File: src/rtl/frame_pkg.sv
// Shared types and constants for the UART command-frame parser.
package frame_pkg;

  typedef enum logic [2:0] {
    StIdle,
    StAddr,
    StDath,
    StDatl,
    StChk
  } state_e;

  localparam logic [1:0] ERR_CHK = 2'b01;
  localparam logic [1:0] ERR_TMO = 2'b10;

  localparam logic [7:0] SYNC_BYTE_DEF = 8'hA5;
  localparam int unsigned FRAME_LEN = 5;

endpackage

File: src/rtl/rx_byte_strobe.sv
// One-cycle strobe on each rising edge of the receiver's byte-ready flag.
module rx_byte_strobe (
  input  logic clk_i,
  input  logic rst_ni,
  input  logic byte_rdy_i,
  output logic strb_o
);

  logic byte_rdy_q, byte_rdy_d;

  always_comb begin
    byte_rdy_d = byte_rdy_i;
  end

  always_ff @(posedge clk_i or negedge rst_ni) begin
    if (!rst_ni) begin
      byte_rdy_q <= 1'b0;
    end else begin
      byte_rdy_q <= byte_rdy_d;
    end
  end

  assign strb_o = byte_rdy_i & ~byte_rdy_q;

endmodule

File: src/rtl/uart_frame_parser.sv
// Assembles SYNC/ADDR/DATA_H/DATA_L/CHK frames, checks the XOR sum and issues register writes.
module uart_frame_parser
  import frame_pkg::*;
#(
  parameter logic [7:0]  SYNC_BYTE   = SYNC_BYTE_DEF,
  parameter int unsigned TIMEOUT_CYC = 2_000_000,
  parameter int unsigned CNT_W       = 16
) (
  input  logic             clk_Rx,
  input  logic             rst_n,
  input  logic [7:0]       byte_in,
  input  logic             byte_rdy,
  output logic             wr_en,
  output logic [7:0]       wr_addr,
  output logic [15:0]      wr_data,
  output logic             frame_err,
  output logic [1:0]       err_code,
  output logic             busy,
  output logic [CNT_W-1:0] frame_ok_cnt,
  output logic [CNT_W-1:0] frame_err_cnt
);

  localparam int unsigned TmrW = $clog2(TIMEOUT_CYC) + 1;
  localparam logic [TmrW-1:0] TmrLast = TmrW'(TIMEOUT_CYC - 1);

  logic strb;

  rx_byte_strobe u_strobe (
    .clk_i      (clk_Rx),
    .rst_ni     (rst_n),
    .byte_rdy_i (byte_rdy),
    .strb_o     (strb)
  );

  state_e           state_q, state_d;
  logic [TmrW-1:0]  timer_q, timer_d;
  logic [7:0]       addr_q, addr_d, dh_q, dh_d, dl_q, dl_d, chk_q, chk_d;
  logic             wr_en_q, wr_en_d, frame_err_q, frame_err_d, busy_q, busy_d;
  logic [7:0]       wr_addr_q, wr_addr_d;
  logic [15:0]      wr_data_q, wr_data_d;
  logic [1:0]       err_code_q, err_code_d;
  logic [CNT_W-1:0] ok_cnt_q, ok_cnt_d, err_cnt_q, err_cnt_d;
  logic [CNT_W-1:0] err_cnt_inc;

  assign err_cnt_inc = (err_cnt_q == '1) ? err_cnt_q : err_cnt_q + CNT_W'(1);

  always_comb begin
    state_d     = state_q;
    addr_d      = addr_q;
    dh_d        = dh_q;
    dl_d        = dl_q;
    chk_d       = chk_q;
    wr_en_d     = 1'b0;
    frame_err_d = 1'b0;
    wr_addr_d   = wr_addr_q;
    wr_data_d   = wr_data_q;
    err_code_d  = err_code_q;
    ok_cnt_d    = ok_cnt_q;
    err_cnt_d   = err_cnt_q;
    timer_d     = (state_q == StIdle || strb) ? '0 : timer_q + TmrW'(1);

    unique case (state_q)
      StIdle: if (strb && byte_in == SYNC_BYTE) state_d = StAddr;
      StAddr: if (strb) begin
        addr_d  = byte_in;
        chk_d   = byte_in;
        state_d = StDath;
      end
      StDath: if (strb) begin
        dh_d    = byte_in;
        chk_d   = chk_q ^ byte_in;
        state_d = StDatl;
      end
      StDatl: if (strb) begin
        dl_d    = byte_in;
        chk_d   = chk_q ^ byte_in;
        state_d = StChk;
      end
      StChk: if (strb) begin
        state_d = StIdle;
        if (byte_in == chk_q) begin
          wr_en_d   = 1'b1;
          wr_addr_d = addr_q;
          wr_data_d = {dh_q, dl_q};
          ok_cnt_d  = ok_cnt_q + CNT_W'(1);
        end else begin
          frame_err_d = 1'b1;
          err_code_d  = ERR_CHK;
          err_cnt_d   = err_cnt_inc;
        end
      end
      default: state_d = StIdle;
    endcase

    // A strobe in the expiry cycle takes priority over the timeout.
    if (state_q != StIdle && !strb && timer_q == TmrLast) begin
      state_d     = StIdle;
      timer_d     = '0;
      frame_err_d = 1'b1;
      err_code_d  = ERR_TMO;
      err_cnt_d   = err_cnt_inc;
    end

    busy_d = (state_d != StIdle);
  end

  always_ff @(posedge clk_Rx or negedge rst_n) begin
    if (!rst_n) begin
      state_q     <= StIdle;
      timer_q     <= '0;
      addr_q      <= '0;
      dh_q        <= '0;
      dl_q        <= '0;
      chk_q       <= '0;
      wr_en_q     <= 1'b0;
      frame_err_q <= 1'b0;
      busy_q      <= 1'b0;
      wr_addr_q   <= '0;
      wr_data_q   <= '0;
      err_code_q  <= '0;
      ok_cnt_q    <= '0;
      err_cnt_q   <= '0;
    end else begin
      state_q     <= state_d;
      timer_q     <= timer_d;
      addr_q      <= addr_d;
      dh_q        <= dh_d;
      dl_q        <= dl_d;
      chk_q       <= chk_d;
      wr_en_q     <= wr_en_d;
      frame_err_q <= frame_err_d;
      busy_q      <= busy_d;
      wr_addr_q   <= wr_addr_d;
      wr_data_q   <= wr_data_d;
      err_code_q  <= err_code_d;
      ok_cnt_q    <= ok_cnt_d;
      err_cnt_q   <= err_cnt_d;
    end
  end

  assign wr_en         = wr_en_q;
  assign wr_addr       = wr_addr_q;
  assign wr_data       = wr_data_q;
  assign frame_err     = frame_err_q;
  assign err_code      = err_code_q;
  assign busy          = busy_q;
  assign frame_ok_cnt  = ok_cnt_q;
  assign frame_err_cnt = err_cnt_q;

endmodule

File: config.mk
export PLATFORM = asap7
export DESIGN_NAME = uart_frame_parser
export DESIGN_NICKNAME = d
export VERILOG_FILES = /design/src/rtl/frame_pkg.sv /design/src/rtl/rx_byte_strobe.sv /design/src/rtl/uart_frame_parser.sv
export SDC_FILE = /design/constraint.sdc
export NUM_CORES = 1
export LEC_CHECK = 0
export BUFFER_PORTS_ARGS = -buffer_cell BUFx2_ASAP7_75t_R
export CAP_MARGIN = 20
export CELL_PAD_IN_SITES_DETAIL_PLACEMENT = 1
export CELL_PAD_IN_SITES_GLOBAL_PLACEMENT = 1
export CORE_ASPECT_RATIO = 0.5
export CORE_UTILIZATION = 48
export CORNER = WC
export CTS_BUF_LIST = BUFx16f_ASAP7_75t_R
export CTS_CLUSTER_SIZE = 16
export DETAILED_ROUTE_END_ITERATION = 12
export GPL_TIMING_DRIVEN = 0
export PLACE_DENSITY_LB_ADDON = 0.15
export SLEW_MARGIN = 10
export SYNTH_ARGS = -nofsm -noshare
export SYNTH_HDL_FRONTEND = slang
export SYNTH_SLANG_ARGS = --single-unit
File: constraint.sdc
# times in ps, capacitances in fF
create_clock -name clk_Rx -period 730 [get_ports clk_Rx]
set_input_delay 73 -clock clk_Rx [delete_from_list [all_inputs] [get_ports clk_Rx]]
set_output_delay 73 -clock clk_Rx [all_outputs]
set_load 5 [all_outputs]
==> summary.log, run 1 <==
qor: outcome.status finished clean
qor: timing.timing.final.crit_share 81.9%
qor: worst_setup_path.rrSetupSlack 132 ps
qor: grt.grt.total_usage 8.76%
qor: min_path.min-delay-path-class input pin to flip-flop
qor: place.dpl.hpwl 1.11 mm
qor: floorplanning.dieWidth 20.6 um
qor: logic_synthesis.yosys.area_share.adder 0%
qor: timing.slew-limit-headroom 56.7%
qor: route.routed_wl 1.59 mm
qor: timing.rsz0062_at_grt no
qor: clock_network.htree_num_levels 4
qor: worst_setup_path.worst_setup_path_end_kind flip-flop
qor: grt.number_of_global_route_vias_before_repair 5307
qor: job.max-cap-violations 0
qor: logic_synthesis.synth-main-ff-cell DFFASRHQNx1_ASAP7_75t_R
qor: logic_synthesis.xor_and_xnor_fraction_of_the_mapped_netlist_area 8.32%
qor: worst_setup_path.worst-setup-path-type flip-flop to flip-flop
qor: route.first_iter_violations 178
qor: timing.period_needed 598 ps
qor: final_layout.area_delta_synth_final 23.8%
qor: final_layout.final_cell_count_no_fill 823
qor: final_layout.drive_gt1_share 30.6%
qor: logic_synthesis.count_leader_synth DFFASRHQNx1_ASAP7_75t_R
qor: logic_synthesis.post_synth_instance_area 83.0 um2
qor: logic_synthesis.top_area_cells_in_the_synthesized_netlist DFFASRHQNx1_ASAP7_75t_R 54%, XNOR2x2_ASAP7_75t_R 6.2%, NAND2x1_ASAP7_75t_R 5.4%
qor: logic_synthesis.ys_seq_area_share 54.3%
qor: worst_setup_path.cp-start-kind flip-flop
qor: clock_network.worst_skew_pair.late_latency 82 ps
qor: place.count_of_input_and_output_buffers 71
qor: grt.maximum_number_of_pins_on_one_net_before_global_route_repair 52
qor: timing.setup-tns-final 0 ps
qor: route.drt_pass1_iterations 4
qor: timing.worst-slew-pin-transition 139 ps
qor: clock_network.tritoncts.num_buffers 17
qor: route.number_of_remaining_drc_errors 0
qor: timing.max_freq 1.67 GHz
qor: min_path.min_path_cells 1
qor: logic_synthesis.synth_compound_gate_area_share 8.64%
qor: timing.hold_slack 8.44 ps
qor: logic_synthesis.synthesis.area_per_instance 0.156 um2
qor: worst_setup_path.worstPathRequired 774 ps
qor: route.detail_route.wl_per_cell 1.94 um
qor: final_layout.n_antenna_cell 0
qor: grt.grt_remaining_overflow 0
qor: power_and_ir_drop.peakVddDrop 2.71 mV
qor: clock_network.cts_max_path_buffers 2
qor: floorplanning.design.portCount 72
qor: logic_synthesis.synth_common_cells 119 x DFFASRHQNx1_ASAP7_75t_R, 72 x INVx1_ASAP7_75t_R, 51 x NAND2x1_ASAP7_75t_R
qor: logic_synthesis.yosys_register_bits 119
qor: timing.timing.clock.skew 8.13 ps
qor: grt.grt_first_pass_wirelength 2.61 mm
qor: final_layout.finish.net_count 753
qor: logic_synthesis.async_reset_ff_share 100%
qor: floorplanning.dieHeight 11.3 um
qor: clock_network.cts_num_sinks 119
qor: logic_synthesis.synth_largest_type_area_fraction 54.3%
qor: clock_network.cells_resized_by_post_cts_repair 0
qor: clock_network.clk_root_buffer_cell BUFx16f_ASAP7_75t_R
qor: timing.setup_viol 0
qor: final_layout.finish.utilization 60.4%
qor: power_and_ir_drop.power_density 4070 nW/um2
qor: logic_synthesis.synth_area_leader_cell DFFASRHQNx1_ASAP7_75t_R
qor: clock_network.tritoncts done
qor: worst_setup_path.critPathMaxFanout 6
qor: floorplanning.fp-row-count 34
qor: floorplanning.floorplan.initialDensity 48.8%
qor: clock_network.cts.reportedPaths.clkPinSlew 15 ps
qor: worst_setup_path.crit_arrival 642 ps
qor: power_and_ir_drop.tot_pwr 0.418 mW
qor: logic_synthesis.ys.warnings.count 1
qor: floorplanning.die_area 233 um2
qor: place.last_weighted_congestion_value_of_the_routability_driven_placer 0.556
qor: timing.drv_slew 0
qor: logic_synthesis.synthCells 531
qor: timing.finalHoldViolations 0
qor: route.post_drt_via_cell_ratio 6.64
qor: logic_synthesis.synth_comb_area_leader simple AND/OR/NAND/NOR gates
qor: route.post_route_antenna_net_violation_count 0
qor: worst_setup_path.worstRegToRegCells 6
qor: logic_synthesis.yosysUniqueCellTypes 34
qor: power_and_ir_drop.total_leakage_power 1130 nW
qor: place.dpl.cell_count 790
qor: floorplanning.core-area 170 um2
qor: route.via_count 5465
qor: logic_synthesis.synthSimpleGateAreaFrac 23.4%
==> path summary, 6_finish.rpt <==
| check | start | to |
|---|---|---|
| min in group asynchronous | rst_n | wr_data[9] |
| min reg2reg | err_code[1] | err_code[1] |
| max reg2reg | timer_q[0] | timer_q[21] |
| max in group asynchronous | rst_n | frame_ok_cnt[3] |
| min | byte_rdy | u_strobe.byte_rdy_q |
| max | timer_q[0] | timer_q[21] |
==> layer usage <==
| layer | up-vias | global-route usage [%] | wire, um | share of wire, % |
|---|---|---|---|---|
| M4 | 67 | 2.38 | 115 | 7.2 |
| M3 | 267 | 18.3 | 805 | 51 |
| M7 | - | 0 | 0 | 0 |
| M6 | 0 | 0 | 0 | 0 |
| M2 | 3111 | 19.8 | 621 | 39 |
| M1 | 2020 | - | - | - |
| M5 | 0 | 2.39 | 51 | 3.2 |
==> state kept, by name, indices dropped and copies added (netlist names) <==
signal,count
busy,1
wr_data,16
u_strobe.byte_rdy_q,1
dh_q,8
timer_q,22
wr_en,1
dl_q,8
addr_q,8
wr_addr,8
err_code,2
frame_err,1
chk_q,8
state_q,3
frame_err_cnt,16
frame_ok_cnt,16
==> cells in the final DEF (no fill, tap or decap), types with 21 or more instances in the layout <==
master                   netlist  routed
INVx1_ASAP7_75t_R             72      74
XNOR2x2_ASAP7_75t_R           32      32
NOR2x1_ASAP7_75t_R            42      42
AND3x1_ASAP7_75t_R            24      24
AO21x1_ASAP7_75t_R            26      26
BUFx2_ASAP7_75t_R             16      87
OR3x1_ASAP7_75t_R             21      21
NAND2x1_ASAP7_75t_R           51      51
TIEHIx1_ASAP7_75t_R            1     119
OA21x2_ASAP7_75t_R            30      30
DFFASRHQNx1_ASAP7_75t_R      119     119
==> worst max-delay path: stages (launching register included) <==
cell	delay [ps]
DFFASRHQNx1_ASAP7_75t_R	119
OR5x2_ASAP7_75t_R	112
OR5x2_ASAP7_75t_R	103
OR3x2_ASAP7_75t_R	72
OR4x1_ASAP7_75t_R	85
OAI21x1_ASAP7_75t_R	25
AND3x2_ASAP7_75t_R	43
==> per-stage QoR <==
stage	area, um2	worst slack [ps]
floorplan	88.2	168
global placement	95.3	144
detailed placement	96.2	140
CTS	103	134
global route	103	118
finish	103	132
==> repair_timing <==
action,4_1_cts,5_1_grt
setup buffers,0,0
hold endpoints to repair,30,0
hold buffers,1,0
==> logic make-up (layout without fill, tap and decap cells) <==
kind of cell | count (synthesis) | count (layout)
AO/OA/AOI/OAI | 71 | 71
XOR/XNOR | 43 | 43
buffers and inverters | 89 | 195
flip-flops | 119 | 119
other | 1 | 119
AND/OR/NAND/NOR | 208 | 208
==> report_power, final <==
part	total, mW	internal, mW	switching (mW)
Sequential	0.146	0.133	0.0133
Clock	0.205	0.130	0.0744
Combinational	0.0677	0.0351	0.0319
==> final cells by class <==
type | instances | area, um2
sequential | 119 | 45.1
inverter | 73 | 3.21
buffer | 16 | 1.17
tap | 68 | 1.98
tie | 119 | 5.21
multi-input combinational | 322 | 33.5
fill | 1195 | 67.3
clock inverter | 15 | 1.08
timing repair buffer | 74 | 6.08
clock buffer | 17 | 5.45
No activity file was read; power rests on OpenSTA's default activity.
==> run 2, diff against run 1 <==
ABC_AREA = 1   (was default)
CORE_UTILIZATION = 44   (was 48)
clock period = 494 ps   (was 730 ps; I/O delays follow)
==> run 2 against run 1 <==
Design area grew 16%. Critical path depth grew 2. Die area grew 25%. First-iteration DRC count shrank 33%. Highest routed layer unchanged.
==> summary.log, run 2 <==
qor: final_layout.finish.utilization 54.9% [-5.6 points]
qor: worst_setup_path.critPathMaxFanout 10 [+4]
qor: final_layout.area_delta_synth_final 20.6%
qor: power_and_ir_drop.clockPowerShare 47.3% [-1.6 points]
qor: power_and_ir_drop.power_frac_comb 18.3% [+2.1 points]
qor: outcome.status finished clean
qor: logic_synthesis.xor_and_xnor_fraction_of_the_mapped_netlist_area 7.65% [-0.68 points]
qor: clock_network.cts_num_sinks 119 [unchanged]
qor: power_and_ir_drop.internal_power 0.439 mW [+48%]
qor: min_path.min_path_cells 2 [+1]
qor: power_and_ir_drop.netSwitchingPower 0.169 mW [+41%]
qor: min_path.holdCritStartpoint byte_in[0]
qor: floorplanning.design.portCount 72 [unchanged]
qor: worst_setup_path.path_cells NAND2x2 -> INVx2 -> AND3x1 -> INVx1 -> BUFx2 -> NOR2x2 -> BUFx3 -> OAI21x1
qor: worst_setup_path.worst-path-buf-inv 4 [+4]
qor: timing.setup_viol 0 [unchanged]
qor: place.pre_cts_slack 15.3 ps [-125 ps]
qor: logic_synthesis.synth_area_leader_cell DFFASRHQNx1_ASAP7_75t_R
qor: worst_setup_path.crit_arrival 523 ps [-119 ps]
qor: power_and_ir_drop.peakVddDrop 3.18 mV [+17%]
qor: route.first_iter_violations 119 [-33%]
qor: timing.setup_ws 14.7 ps [-117 ps]
qor: logic_synthesis.async_reset_ff_share 100% [unchanged]
qor: final_layout.total_area_of_sequential_cells 45.1 um2 [unchanged]
qor: timing.worst-slew-pin-transition 169 ps [+30.7 ps]
qor: worst_setup_path.cpLargestDelayFamily buffers and inverters
qor: clock_network.htree_num_levels 4 [unchanged]
qor: final_layout.nFillCells 1503 [+26%]
qor: timing.timing.clock.skew 8.23 ps [+0.100 ps]
qor: grt.grt_first_pass_wirelength 3.08 mm [+18%]
qor: timing.drv_slew 0 [unchanged]
qor: timing.timing.final.crit_share 97.0% [+15 points]
qor: final_layout.finish.net_count 900 [+20%]
qor: final_layout.multi_input_area 46.6 um2 [+39%]
qor: power_and_ir_drop.part_of_the_power_in_registers 34.4% [-0.5 points]
qor: worst_setup_path.r2r-start state_q[1]
qor: min_path.min-delay-path-class input pin to flip-flop
qor: logic_synthesis.synth_common_cells 119 x DFFASRHQNx1_ASAP7_75t_R, 86 x INVx1_ASAP7_75t_R, 71 x NAND2x1_ASAP7_75t_R
qor: logic_synthesis.synthSimpleGateAreaFrac 26.2% [+2.8 points]
qor: job.max-cap-violations 0 [unchanged]
qor: final_layout.n_antenna_cell 0 [unchanged]
qor: clock_network.cells_resized_by_post_cts_repair 0 [unchanged]
qor: logic_synthesis.synthCells 670 [+26%]
qor: grt.number_of_global_route_vias_before_repair 6267 [+18%]
qor: route.post_drt_via_cell_ratio 6.45 [-2.9%]
qor: power_and_ir_drop.power_density 5130 nW/um2 [+26%]
qor: floorplanning.dieHeight 12.6 um [+11%]
qor: final_layout.most-common-layout-cells 119 x DFFASRHQNx1_ASAP7_75t_R, 119 x TIEHIx1_ASAP7_75t_R, 96 x BUFx2_ASAP7_75t_R
qor: final_layout.top_register timer_q
qor: logic_synthesis.synth_comb_area_leader simple AND/OR/NAND/NOR gates
qor: logic_synthesis.post_synth_instance_area 98.6 um2 [+19%]
qor: logic_synthesis.top_area_cells_in_the_synthesized_netlist DFFASRHQNx1_ASAP7_75t_R 46%, XOR2x2_ASAP7_75t_R 7.0%, OAI21x1_ASAP7_75t_R 6.9%
qor: worst_setup_path.cp-start-kind flip-flop
qor: floorplanning.core-area 217 um2 [+27%]
qor: grt.grt.total_usage 8.18% [-0.58 points]
qor: grt.maximum_number_of_pins_on_one_net_before_global_route_repair 51 [-1.9%]
qor: logic_synthesis.synth_largest_type_area_fraction 45.8% [-8.6 points]
qor: timing.period_needed 479 ps [-119 ps]
qor: logic_synthesis.ys.warnings.count 1 [unchanged]
qor: place.dpl.hpwl 1.37 mm [+23%]
qor: timing.max_freq 2.09 GHz [+25%]
qor: floorplanning.floorplan.initialDensity 45.5% [-3.3 points]
qor: worst_setup_path.rrSetupSlack 15 ps [-117 ps]
qor: timing.setup-tns-final 0 ps [unchanged]
qor: timing.finalHoldViolations 0 [unchanged]
qor: route.via_count 6296 [+15%]
qor: logic_synthesis.yosys_register_bits 119 [unchanged]
qor: logic_synthesis.yosys.area_share.adder 0% [unchanged]
qor: worst_setup_path.critPathMaxStageDelay 115 ps [-4 ps]
qor: logic_synthesis.ys_seq_area_share 45.8% [-8.6 points]
qor: place.count_of_input_and_output_buffers 67 [-5.6%]
qor: floorplanning.dieWidth 23.2 um [+12%]
qor: clock_network.clk_root_buffer_cell BUFx16f_ASAP7_75t_R
qor: floorplanning.die_area 292 um2 [+25%]
qor: logic_synthesis.synth_compound_gate_area_share 13.4% [+4.8 points]
qor: logic_synthesis.synth-main-ff-cell DFFASRHQNx1_ASAP7_75t_R
qor: worst_setup_path.worst_r2r_endpoint wr_data[13]
qor: route.number_of_remaining_drc_errors 0 [unchanged]
qor: worst_setup_path.worst-setup-path-type flip-flop to flip-flop
qor: clock_network.cts.reportedPaths.clkPinSlew 15 ps [about the same]
qor: route.routed_wl 1.87 mm [+17%]
qor: logic_synthesis.synthesis.area_per_instance 0.147 um2 [-5.9%]
qor: worst_setup_path.worstRegToRegCells 8 [+2]
qor: timing.slew-limit-headroom 47.1% [-9.6 points]
qor: clock_network.tritoncts.num_buffers 17 [unchanged]
qor: clock_network.cts_max_path_buffers 2 [unchanged]
qor: min_path.min_delay_worst_endpoint addr_q[0]
qor: route.drt_pass1_iterations 4 [unchanged]
qor: worst_setup_path.worstPathRequired 538 ps [-237 ps]
qor: worst_setup_path.worst_setup_path_end_kind flip-flop
qor: route.post_route_antenna_net_violation_count 0 [unchanged]
qor: clock_network.tritoncts done
qor: route.detail_route.wl_per_cell 1.91 um [-1.1%]
qor: final_layout.drive_gt1_share 29.3% [-1.3 points]
qor: clock_network.worst_skew_pair.late_latency 84 ps [+2 ps]
qor: place.last_weighted_congestion_value_of_the_routability_driven_placer 0.546 [-1.8%]
qor: power_and_ir_drop.total_leakage_power 1340 nW [+19%]
qor: power_and_ir_drop.sw_ratio 27.7% [-0.88 points]
qor: worst_setup_path.critPathSlowestCell DFFASRHQNx1_ASAP7_75t_R
qor: logic_synthesis.yosysUniqueCellTypes 32 [-5.9%]
qor: grt.grt_remaining_overflow 0 [unchanged]
qor: floorplanning.fp-row-count 38 [+12%]
qor: logic_synthesis.count_leader_synth DFFASRHQNx1_ASAP7_75t_R
qor: final_layout.flip_flop_count_of_the_largest_register_all_copies_and_words_added 22 [unchanged]
==> run 2: changes by cell type after synthesis, moves of 9 or more <==
| cell | delta |
|---|---|
| XNOR2x2_ASAP7_75t_R | -28 |
| INVx1_ASAP7_75t_R | +14 |
| NOR2x2_ASAP7_75t_R | +9 |
| NAND2x2_ASAP7_75t_R | +26 |
| NAND2x1_ASAP7_75t_R | +20 |
| OA21x2_ASAP7_75t_R | -15 |
| XOR2x2_ASAP7_75t_R | +33 |
| AO21x1_ASAP7_75t_R | +13 |
| OR2x2_ASAP7_75t_R | -9 |
| OAI21x1_ASAP7_75t_R | +52 |
| NOR2x1_ASAP7_75t_R | +18 |
| OR4x1_ASAP7_75t_R | -10 |
==> run 2: per-stage QoR <==
stage | cells | total power, mW | area (um2) | hold WS, ps
after floorplan | 788 | 0.305 | 104 | 21.2
after global placement | 931 | 0.321 | 111 | 64.5
after detailed placement | 933 | 0.323 | 112 | 54.9
after CTS | 966 | 0.612 | 118 | 1.81
after global routing | 976 | 0.630 | 119 | 2.12
final | 976 | 0.610 | 119 | 4.13
==> run 2: worst max-delay path by stage <==
stage	from	endpoint	slack, ps	cells after the start
after floorplan	frame_err_cnt[1]	frame_err_cnt[1]	51	9
after global placement	state_q[0]	frame_err_cnt[2]	16	10
after detailed placement	state_q[0]	frame_err_cnt[8]	15	10
after CTS	timer_q[11]	frame_err_cnt[8]	11	10
after global routing	frame_err_cnt[1]	frame_err_cnt[4]	-6	9
final	state_q[1]	wr_data[13]	15	8
==> run 2: power groups by stage <==
stage,Clock (mW),Sequential (mW),Combinational (mW)
after floorplan,0,0.210,0.0947
after global placement,0,0.213,0.107
after detailed placement,0,0.213,0.110
after CTS,0.291,0.210,0.111
after global routing,0.301,0.211,0.118
final,0.288,0.210,0.112
==> run 2: per-layer routing <==
metal | GRT usage (%) | wire (um)
M2 | 18.8 | 779
M3 | 16.4 | 929
M4 | 2.54 | 106
M5 | 2.40 | 53
M6 | 0 | 0
M7 | 0 | 0
==> run 2: kinds of logic (layout without fill, tap and decap cells) <==
family	count (synthesis)	count (layout)
xor gates and xnor gates	47	47
and+or+nand+nor	258	258
other	1	119
buffers and inverters	120	232
AOI/OAI and AO/OA	125	125
DFF	119	119
==> run 2: repair_timing <==
item,CTS,global route
setup endpoints to repair,0,20
setup buffers,0,10
hold buffers,3,0
hold endpoints to repair,25,0
==> run 2: area by class of cell <==
cell class                      count  share of cell area, %
Clock inverter                     13                  0.576
Inverter                           94                   3.56
Clock buffer                       17                   4.59
Sequential cell                   119                   37.9
Multi-Input combinational cell    430                   39.2
Timing Repair Buffer               82                   5.70
Tie cell                          119                   4.38
Tap cell                           76                   1.86
Buffer                             26                   2.15
==> run 3, diff against run 2 <==
CORE_ASPECT_RATIO = default   (was 0.5)
==> run 3 against run 2 <==
Sequential power barely moved. Non-clock buffer count rose by 6. Setup slack improved by 6.1 ps. Clock skew fell by 0.90 ps. Fmax rose by 1.3%. Die area fell by 1.3%. Global-route usage rose by 0.095 points. Combinational power barely moved. Clock power rose by 5%. Critical endpoint is now timer_q[10].
==> summary.log, run 3 (synthesized netlist as in run 2, its figures left out) <==
qor: timing.finalHoldViolations 0 [unchanged]
qor: clock_network.clk_root_buffer_cell BUFx16f_ASAP7_75t_R
qor: place.count_of_input_and_output_buffers 67 [unchanged]
qor: final_layout.n_antenna_cell 0 [unchanged]
qor: worst_setup_path.worstPathRequired 540 ps [+2 ps]
qor: outcome.status finished clean
qor: worst_setup_path.critPathMaxFanout 6 [-4]
qor: timing.setup_ws 20.8 ps [+6.12 ps]
qor: grt.number_of_global_route_vias_before_repair 6301 [+0.54%]
qor: worst_setup_path.startpoint timer_q[2]
qor: route.detail_route.wl_per_cell 1.83 um [-4.4%]
qor: timing.drv_slew 0 [unchanged]
qor: floorplanning.fp-row-count 55 [+45%]
qor: floorplanning.die_area 288 um2 [-1.3%]
qor: worst_setup_path.worst_setup_path_end_kind flip-flop
qor: worst_setup_path.crit_arrival 519 ps [-4 ps]
qor: final_layout.most-common-layout-cells 119 x DFFASRHQNx1_ASAP7_75t_R, 119 x TIEHIx1_ASAP7_75t_R, 101 x BUFx2_ASAP7_75t_R
qor: route.number_of_remaining_drc_errors 0 [unchanged]
qor: place.pre_cts_slack 14.7 ps [-0.682 ps]
qor: final_layout.flip_flop_count_of_the_largest_register_all_copies_and_words_added 22 [unchanged]
qor: timing.worst-slew-pin-transition 146 ps [-23.6 ps]
qor: place.dpl.cell_count 967 [+3.6%]
qor: floorplanning.core-area 221 um2 [+2.2%]
qor: floorplanning.floorplan.initialDensity 44.5% [-0.97 points]
qor: clock_network.cts_max_path_buffers 2 [unchanged]
qor: route.post_route_antenna_net_violation_count 0 [unchanged]
qor: final_layout.drive_gt1_share 30.5% [+1.2 points]
qor: timing.timing.final.crit_share 95.8% [-1.2 points]
qor: route.drt_pass1_iterations 2 [-2]
qor: worst_setup_path.cp-start-kind flip-flop
qor: final_layout.area_delta_synth_final 22.4%
qor: min_path.min-delay-path-class input pin to flip-flop
qor: power_and_ir_drop.power_density 5180 nW/um2 [+0.96%]
qor: final_layout.finish.net_count 906 [+0.67%]
qor: timing.timing.clock.skew 7.33 ps [-0.902 ps]
qor: clock_network.tritoncts.num_buffers 17 [unchanged]
qor: final_layout.post-route-cell-area 121 um2 [+1.5%]
qor: floorplanning.dieHeight 17.0 um [+35%]
qor: route.first_iter_violations 48 [-60%]
qor: clock_network.cts_num_sinks 119 [unchanged]
qor: grt.grt_remaining_overflow 0 [unchanged]
qor: clock_network.cts.reportedPaths.clkPinSlew 16 ps [about the same]
qor: route.routed_wl 1.86 mm [-0.27%]
qor: floorplanning.dieWidth 17.0 um [-27%]
qor: timing.max_freq 2.11 GHz [+1.3%]
qor: place.last_weighted_congestion_value_of_the_routability_driven_placer 0.548 [+0.42%]
qor: grt.grt_first_pass_wirelength 3.09 mm [+0.19%]
qor: power_and_ir_drop.peakVddDrop 2.91 mV [-8.5%]
qor: worst_setup_path.crit_path_end timer_q[10]
qor: job.max-cap-violations 0 [unchanged]
qor: power_and_ir_drop.tot_pwr 0.624 mW [+2.4%]
qor: grt.maximum_number_of_pins_on_one_net_before_global_route_repair 51 [unchanged]
qor: worst_setup_path.worstRegToRegCells 9 [+1]
qor: final_layout.final_cell_count_no_fill 1018 [+4.3%]
qor: clock_network.worst_skew_pair.late_latency 83 ps [about the same]
qor: timing.setup_viol 0 [unchanged]
qor: floorplanning.design.portCount 72 [unchanged]
qor: timing.slew-limit-headroom 54.5% [+7.4 points]
qor: timing.rsz0062_at_grt no
qor: place.dpl.hpwl 1.40 mm [+2.0%]
qor: worst_setup_path.r2r-start timer_q[2]
qor: clock_network.tritoncts done
qor: worst_setup_path.worst_r2r_endpoint timer_q[10]
qor: worst_setup_path.rrSetupSlack 21 ps [+6 ps]
qor: final_layout.top_register timer_q
qor: grt.grt.total_usage 8.27% [+0.095 points]
qor: timing.setup-tns-final 0 ps [unchanged]
qor: place.post_dp_cell_area 113 um2 [+0.78%]
qor: worst_setup_path.worst-setup-path-type flip-flop to flip-flop
qor: power_and_ir_drop.total_leakage_power 1360 nW [+1.3%]
qor: clock_network.htree_num_levels 4 [unchanged]
qor: route.post_drt_via_cell_ratio 6.17 [-4.3%]
qor: timing.period_needed 473 ps [-6.12 ps]
qor: route.via_count 6285 [-0.17%]
run 3: power breakdown:
part,leakage [nW],switching (mW),internal (mW)
clock network,136,0.109,0.192
logic,931,0.0548,0.0573
registers,288,0.0148,0.195
total,1360,0.179,0.444
run 3: layout make-up:
class / count / area, um2
Timing Repair Buffer: 88 / 7.12
Clock inverter: 15 / 1.11
Clock buffer: 17 / 5.45
Tap cell: 110 / 3.21
Buffer: 26 / 2.55
Multi-Input combinational cell: 430 / 46.6
Sequential cell: 119 / 45.1
Fill cell: 1510 / 101
Inverter: 94 / 4.23
Tie cell: 119 / 5.21
run 3: timing repair:
item | CTS | global route
gates resized for setup | 0 | 0
endpoints found under the setup margin | 0 | 39
hold buffers | 4 | 0
endpoints found under the hold margin | 40 | 0
setup buffers | 0 | 15
run 3: how the worst min path moves through the flow:
stage                                     end        from  cells past startpoint
after global routing                addr_q[5]  byte_in[5]                      2
final                     u_strobe.byte_rdy_q    byte_rdy                      2
after floorplan                     addr_q[0]       rst_n                      0
after detailed placement     frame_ok_cnt[13]       rst_n                      1
after global placement    u_strobe.byte_rdy_q    byte_rdy                      1
after CTS                 u_strobe.byte_rdy_q    byte_rdy                      2
run 3: worst max-delay path: stages, from the launching register on:
cell	delay (ps)
DFFASRHQNx1_ASAP7_75t_R	102
NOR2x1_ASAP7_75t_R	38
NAND2x2_ASAP7_75t_R	38
NOR2x2_ASAP7_75t_R	34
NAND2x1_ASAP7_75t_R	36
INVx1_ASAP7_75t_R	27
NAND2x2_ASAP7_75t_R	28
NAND2x1_ASAP7_75t_R	49
INVx2_ASAP7_75t_R	37
AND3x1_ASAP7_75t_R	45
run 3: per-layer routing:
layer	vias to the layer above	track usage, %	wire length [um]
M3	203	17.8	986
M2	3598	18.4	731
M5	0	2.04	43
M1	2432	-	-
M7	-	0	0
M4	52	2.12	103
M6	0	0	0
run 3: per-stage QoR:
step	hold slack (ps)	util [%]
2_1_floorplan	21.2	-
3_3_place_gp	64.9	50.5
3_5_place_dp	64.2	50.9
4_1_cts	2.75	54.0
5_1_grt	1.96	54.5
6_report	3.56	54.5
